**src/rtl/vram_arbiter.sv**
```systemverilog
// Single-port VRAM arbiter: fixed-latency video fetch with absolute priority,
// CPU req/ack accesses slotted into cycles the video path leaves free.
//   state | meaning
//   IDLE  | no CPU access outstanding
//   PEND  | CPU request waiting for a free RAM cycle
//   WR    | CPU write on the RAM port
//   RD1   | CPU read address on the RAM port
//   RD2   | CPU read data returning from RAM
//   ACK   | one-cycle completion pulse
module vram_arbiter #(
    parameter int ADDR_W       = 13,
    parameter int DEPTH        = 7168,
    parameter int STARVE_LIMIT = 64
) (
    input  logic              CLK_25MHZ,
    input  logic              RESET,
    input  logic              VID_REQ,
    input  logic [ADDR_W-1:0] VID_ADDR,
    output logic [7:0]        VID_DATA,
    output logic              VID_VALID,
    input  logic              CPU_REQ,
    input  logic              CPU_WE,
    input  logic [ADDR_W-1:0] CPU_ADDR,
    input  logic [7:0]        CPU_WDATA,
    output logic [7:0]        CPU_RDATA,
    output logic              CPU_ACK,
    output logic              CPU_STARVED,
    output logic [ADDR_W-1:0] RAM_ADDR,
    output logic              RAM_WE,
    output logic [7:0]        RAM_WDATA,
    input  logic [7:0]        RAM_RDATA
);

    typedef enum logic [2:0] {IDLE, PEND, WR, RD1, RD2, ACK} cpu_state_t;

    localparam int               CNT_W   = $clog2(STARVE_LIMIT + 1);
    localparam logic [CNT_W-1:0] CNT_MAX = CNT_W'(STARVE_LIMIT);
    localparam logic [ADDR_W:0]  DEPTH_L = (ADDR_W + 1)'(DEPTH);

    cpu_state_t       state, state_nxt;
    logic             cpu_win;
    logic             vid_in_range, cpu_in_range;
    logic             vid_p1, vid_p2, vid_oor_p1, vid_oor_p2;
    logic             cpu_oor_q;
    logic [CNT_W-1:0] wait_cnt;

    assign vid_in_range = {1'b0, VID_ADDR} < DEPTH_L;
    assign cpu_in_range = {1'b0, CPU_ADDR} < DEPTH_L;

    // A request seen in IDLE competes in that same cycle, so IDLE and PEND share arbitration.
    always_comb begin
        state_nxt = state;
        cpu_win   = 1'b0;
        case (state)
            IDLE, PEND: begin
                if (!CPU_REQ) begin
                    state_nxt = IDLE;
                end else if (VID_REQ) begin
                    state_nxt = PEND;
                end else begin
                    cpu_win   = 1'b1;
                    state_nxt = CPU_WE ? WR : RD1;
                end
            end
            WR:      state_nxt = ACK;
            RD1:     state_nxt = RD2;
            RD2:     state_nxt = ACK;
            ACK:     state_nxt = IDLE;
            default: state_nxt = IDLE;
        endcase
    end

    always_ff @(posedge CLK_25MHZ) begin
        if (RESET) begin
            state      <= IDLE;
            wait_cnt   <= '0;
            RAM_ADDR   <= '0;
            RAM_WE     <= 1'b0;
            RAM_WDATA  <= '0;
            cpu_oor_q  <= 1'b0;
            vid_p1     <= 1'b0;
            vid_p2     <= 1'b0;
            vid_oor_p1 <= 1'b0;
            vid_oor_p2 <= 1'b0;
            VID_VALID  <= 1'b0;
            VID_DATA   <= '0;
            CPU_RDATA  <= '0;
        end else begin
            state <= state_nxt;

            if (state == PEND && state_nxt == PEND) begin
                if (wait_cnt != CNT_MAX)
                    wait_cnt <= wait_cnt + CNT_W'(1);
            end else begin
                wait_cnt <= '0;
            end

            if (VID_REQ) begin
                RAM_ADDR <= VID_ADDR;
                RAM_WE   <= 1'b0;
            end else if (cpu_win) begin
                RAM_ADDR  <= CPU_ADDR;
                RAM_WE    <= CPU_WE & cpu_in_range;
                RAM_WDATA <= CPU_WDATA;
            end else begin
                RAM_WE <= 1'b0;
            end

            if (cpu_win)
                cpu_oor_q <= !cpu_in_range;

            // Video pipe: address on RAM, data back from RAM, registered output.
            vid_p1     <= VID_REQ;
            vid_oor_p1 <= !vid_in_range;
            vid_p2     <= vid_p1;
            vid_oor_p2 <= vid_oor_p1;
            VID_VALID  <= vid_p2;
            if (vid_p2)
                VID_DATA <= vid_oor_p2 ? 8'h00 : RAM_RDATA;

            if (state == RD2)
                CPU_RDATA <= cpu_oor_q ? 8'h00 : RAM_RDATA;
        end
    end

    assign CPU_ACK     = (state == ACK);
    assign CPU_STARVED = (wait_cnt >= CNT_MAX);

endmodule

```
**config.mk**
```make
export PLATFORM = asap7
export DESIGN_NAME = vram_arbiter
export DESIGN_NICKNAME = d
export VERILOG_FILES = /design/src/rtl/vram_arbiter.sv
export SDC_FILE = /design/constraint.sdc
export NUM_CORES = 1
export LEC_CHECK = 0
export ABC_AREA = 1
export BUFFER_PORTS_ARGS = -buffer_cell BUFx2_ASAP7_75t_R
export CELL_PAD_IN_SITES_DETAIL_PLACEMENT = 1
export CELL_PAD_IN_SITES_GLOBAL_PLACEMENT = 2
export CORE_ASPECT_RATIO = 0.75
export CORE_MARGIN = 1
export CORE_UTILIZATION = 35
export CORNER = TC
export CTS_CLUSTER_SIZE = 20
export DETAILED_ROUTE_END_ITERATION = 10
export PLACE_DENSITY_LB_ADDON = 0.1
export SLEW_MARGIN = 20
export SYNTH_ARGS = -nofsm -noshare
export SYNTH_HDL_FRONTEND = slang
export SYNTH_SLANG_ARGS = --single-unit
export TNS_END_PERCENT = 50
```
**constraint.sdc**
```tcl
# times in ps, capacitances in fF
create_clock -name CLK_25MHZ -period 560 [get_ports CLK_25MHZ]
set_input_delay 140 -clock CLK_25MHZ [delete_from_list [all_inputs] [get_ports CLK_25MHZ]]
set_output_delay 140 -clock CLK_25MHZ [all_outputs]
set_load 1 [all_outputs]
```
==> results.sh <==
export IMPL_drt_iter0_markers=28
export IMPL_grt_setup_unrepaired="false"
export IMPL_min_period_over_period_pct=67.0
export IMPL_post_drt_via_cell_ratio=5.78
export IMPL_synth_sequential_area_ratio_pct=41.5
export IMPL_required_ps=420
export IMPL_dpl_worst_slack_ps=160
export IMPL_antenna_diode_count=0
export IMPL_max_slew_worst_pin_slew_ps=125
export IMPL_nNetsFinal=420
export IMPL_yosysUniqueCellTypes=28
export IMPL_timing_critical_path_arrival_ps=235
export IMPL_asyncSetResetFlopFracSynth_pct=0
export IMPL_hold_worst_slack_ps=44.2
export IMPL_r2r_setup_slack_ps=279
export IMPL_status="completed"
export IMPL_drc_violations_left=0
export IMPL_clock_latency_ps=60
export IMPL_clk_path_buf_depth=2
export IMPL_die_width_um=14.0
export IMPL_max_clock_freq_mhz=2660
export IMPL_number_of_buffers_created_by_cts=5
export IMPL_drt_wirelength_per_cell_um=1.67
export IMPL_hpwlAfterDp_um=575
export IMPL_synth_cells=292
export IMPL_drive_gt1_share_pct=40.9
export IMPL_yosys_register_bits=54
export IMPL_cts_root_buf="BUFx4_ASAP7_75t_R"
export IMPL_peakVddDrop_mv=1.32
export IMPL_ant_nets=0
export IMPL_min_delay_path_class="flop to flop"
export IMPL_final_setup_worst_slack_ps=185
export IMPL_detail_route_wirelength_um=735
export IMPL_synth_top_cells_by_area="DFFHQNx1_ASAP7_75t_R, AOI21x1_ASAP7_75t_R, AND2x2_ASAP7_75t_R"
export IMPL_cts_tree="built"
export IMPL_synthesis_area_per_instance_um2=0.130
export IMPL_slew_violations=0
export IMPL_hp_start="vid_p1$_SDFF_PP0_"
export IMPL_startpoint="state[2]$_SDFF_PP0_"
export IMPL_cts_hold_repair_buffers=0
export IMPL_top_level_ports=88
export IMPL_grt_max_degree=22
export IMPL_area_delta_synth_final_pct=20.2
export IMPL_cp_start_kind="flop"
export IMPL_start_util_pct=35.5
export IMPL_die_h_um=11.0
export IMPL_final_min_clock_period_ps=375
export IMPL_synth_top_area_share_pct=41.5
export IMPL_worst_path_max_fanout=6
export IMPL_htree_num_levels=2
export IMPL_reg2reg_from="state[1]$_SDFF_PP0_"
export IMPL_std_cell_rows=33
export IMPL_postCtsResizedCells=0
export IMPL_relSlewSlack_pct=60.9
export IMPL_vias_in_the_first_global_route=2699
export IMPL_setup_violations_final=0
export IMPL_synth_main_ff_cell="DFFHQNx1_ASAP7_75t_R"
export IMPL_drv_cap=0
export IMPL_finalClockSkew_ps=4.23
export IMPL_syn_area_um2=38.0
export IMPL_detailroute_via_count=2543
export IMPL_grt_use_total_pct=6.26
export IMPL_post_synth_top_area_cell="DFFHQNx1_ASAP7_75t_R"
export IMPL_p_leak_nw=39.1
export IMPL_post_cts_setup_buffers=0
export IMPL_grt_first_pass_wirelength_um=1250
export IMPL_cp_endpoint_kind="output port"
export IMPL_cts_sink_cnt=54
export IMPL_ys_warnings_count=1
export IMPL_mappedNetlistNets=339
export IMPL_grt_overflow_total=0
export IMPL_clkTransAtPathRegs_ps=31
export IMPL_fin_setup_tns_ps=0
export IMPL_number_of_buffer_cells_added_on_primary_ports=87
export IMPL_worstSetupPathType="flop to output port"
export IMPL_design_core_area_um2=107
export IMPL_hold_violations=0
export IMPL_firstDrtPassIters=2
export IMPL_area_of_the_die_um2=155
export IMPL_power_per_cell_area_nw_per_um2=4930
export IMPL_finalWeightedCongestion=0.524
-- path summary, 6_finish.rpt --
kind                                     to  cells past startpoint
setup / recovery                    CPU_ACK                      3
hold / removal            vid_p2$_SDFF_PP0_                      1
hold reg to reg           vid_p2$_SDFF_PP0_                      1
setup reg to reg  RAM_ADDR[11]$_SDFFE_PP0P_                      5
-- where the power goes --
group | total (mW) | internal, mW | switching, mW
Sequential | 0.124 | 0.121 | 0.00308
Combinational | 0.0425 | 0.0195 | 0.0230
Clock | 0.0589 | 0.0211 | 0.0378
-- layer usage --
metal | vias to the layer above | GRT usage, % | wire length, um | share of wire (%)
M4 | 49 | 3.37 | 67 | 9.1
M3 | 121 | 10.9 | 301 | 41
M5 | 0 | 2.03 | 33 | 4.5
M7 | - | 0 | 0 | 0
M1 | 1067 | - | - | -
M2 | 1306 | 14.6 | 333 | 45
M6 | 0 | 0 | 0 | 0
-- worst max-delay path: stages (launching register included) --
cell	delay, ps
DFFHQNx1_ASAP7_75t_R	87
INVx1_ASAP7_75t_R	36
AND3x1_ASAP7_75t_R	31
BUFx2_ASAP7_75t_R	20
-- synth_stat cells, drive strengths merged (2+ instances only) --
cell type	number
AO21	12
DFFHQN	54
NOR2	19
AOI21	35
AND4	2
AO22	8
NAND3	5
NAND2	25
XOR2	4
AND3	3
INV	53
OA21	8
BUF	15
OAI21	13
AND2	32
-- flip-flops by register name (all words and copies together) (netlist names) --
name / cells
RAM_ADDR: 13
CPU_RDATA: 8
RAM_WDATA: 8
VID_DATA: 8
wait_cnt: 7
state: 3
RAM_WE: 1
VID_VALID: 1
cpu_oor_q: 1
vid_oor_p1: 1
vid_oor_p2: 1
vid_p1: 1
vid_p2: 1
-- cell usage in the layout, fill, tap and decap left out, types with 4 or more instances in the layout --
cell | Yosys | routed
OA21x2_ASAP7_75t_R | 8 | 8
AND2x2_ASAP7_75t_R | 31 | 31
AO21x1_ASAP7_75t_R | 12 | 12
XOR2x2_ASAP7_75t_R | 4 | 4
DFFHQNx1_ASAP7_75t_R | 54 | 54
BUFx2_ASAP7_75t_R | 7 | 87
NOR2x1_ASAP7_75t_R | 16 | 16
NAND2x1_ASAP7_75t_R | 22 | 22
BUFx4_ASAP7_75t_R | 0 | 5
AOI21x1_ASAP7_75t_R | 35 | 35
INVx1_ASAP7_75t_R | 52 | 52
OAI21x1_ASAP7_75t_R | 13 | 13
AO22x1_ASAP7_75t_R | 8 | 8
-- final cells by class --
type | count | area, um2
clock buffers | 6 | 0.627
clock inverters | 2 | 0.146
fillers | 737 | 61.2
inverters | 53 | 2.33
multi-input cells | 170 | 18.3
flip-flops and latches | 54 | 15.7
well taps | 66 | 1.92
repair buffers | 89 | 6.52
-- kinds of logic (layout without fill, tap and decap cells) --
logic type	count (synthesis)	count (layout)	synth area share (%)
xor gates and xnor gates	4	4	1.69
DFF	54	54	41.5
buffers and inverters	68	150	10.3
and+or+nand+nor	89	89	23.8
AOI/OAI and AO/OA	77	77	22.7
-- stage by stage --
step	util [%]	std cells	power [mW]	area, um2
after floorplan	-	292	0.159	38.0
after global placement	42.0	432	0.172	44.8
after detailed placement	42.0	432	0.172	44.8
after CTS	42.7	440	0.228	45.6
after global routing	42.7	440	0.233	45.6
final	42.7	440	0.225	45.6
Note: power is estimated with default switching activity, not from simulation.
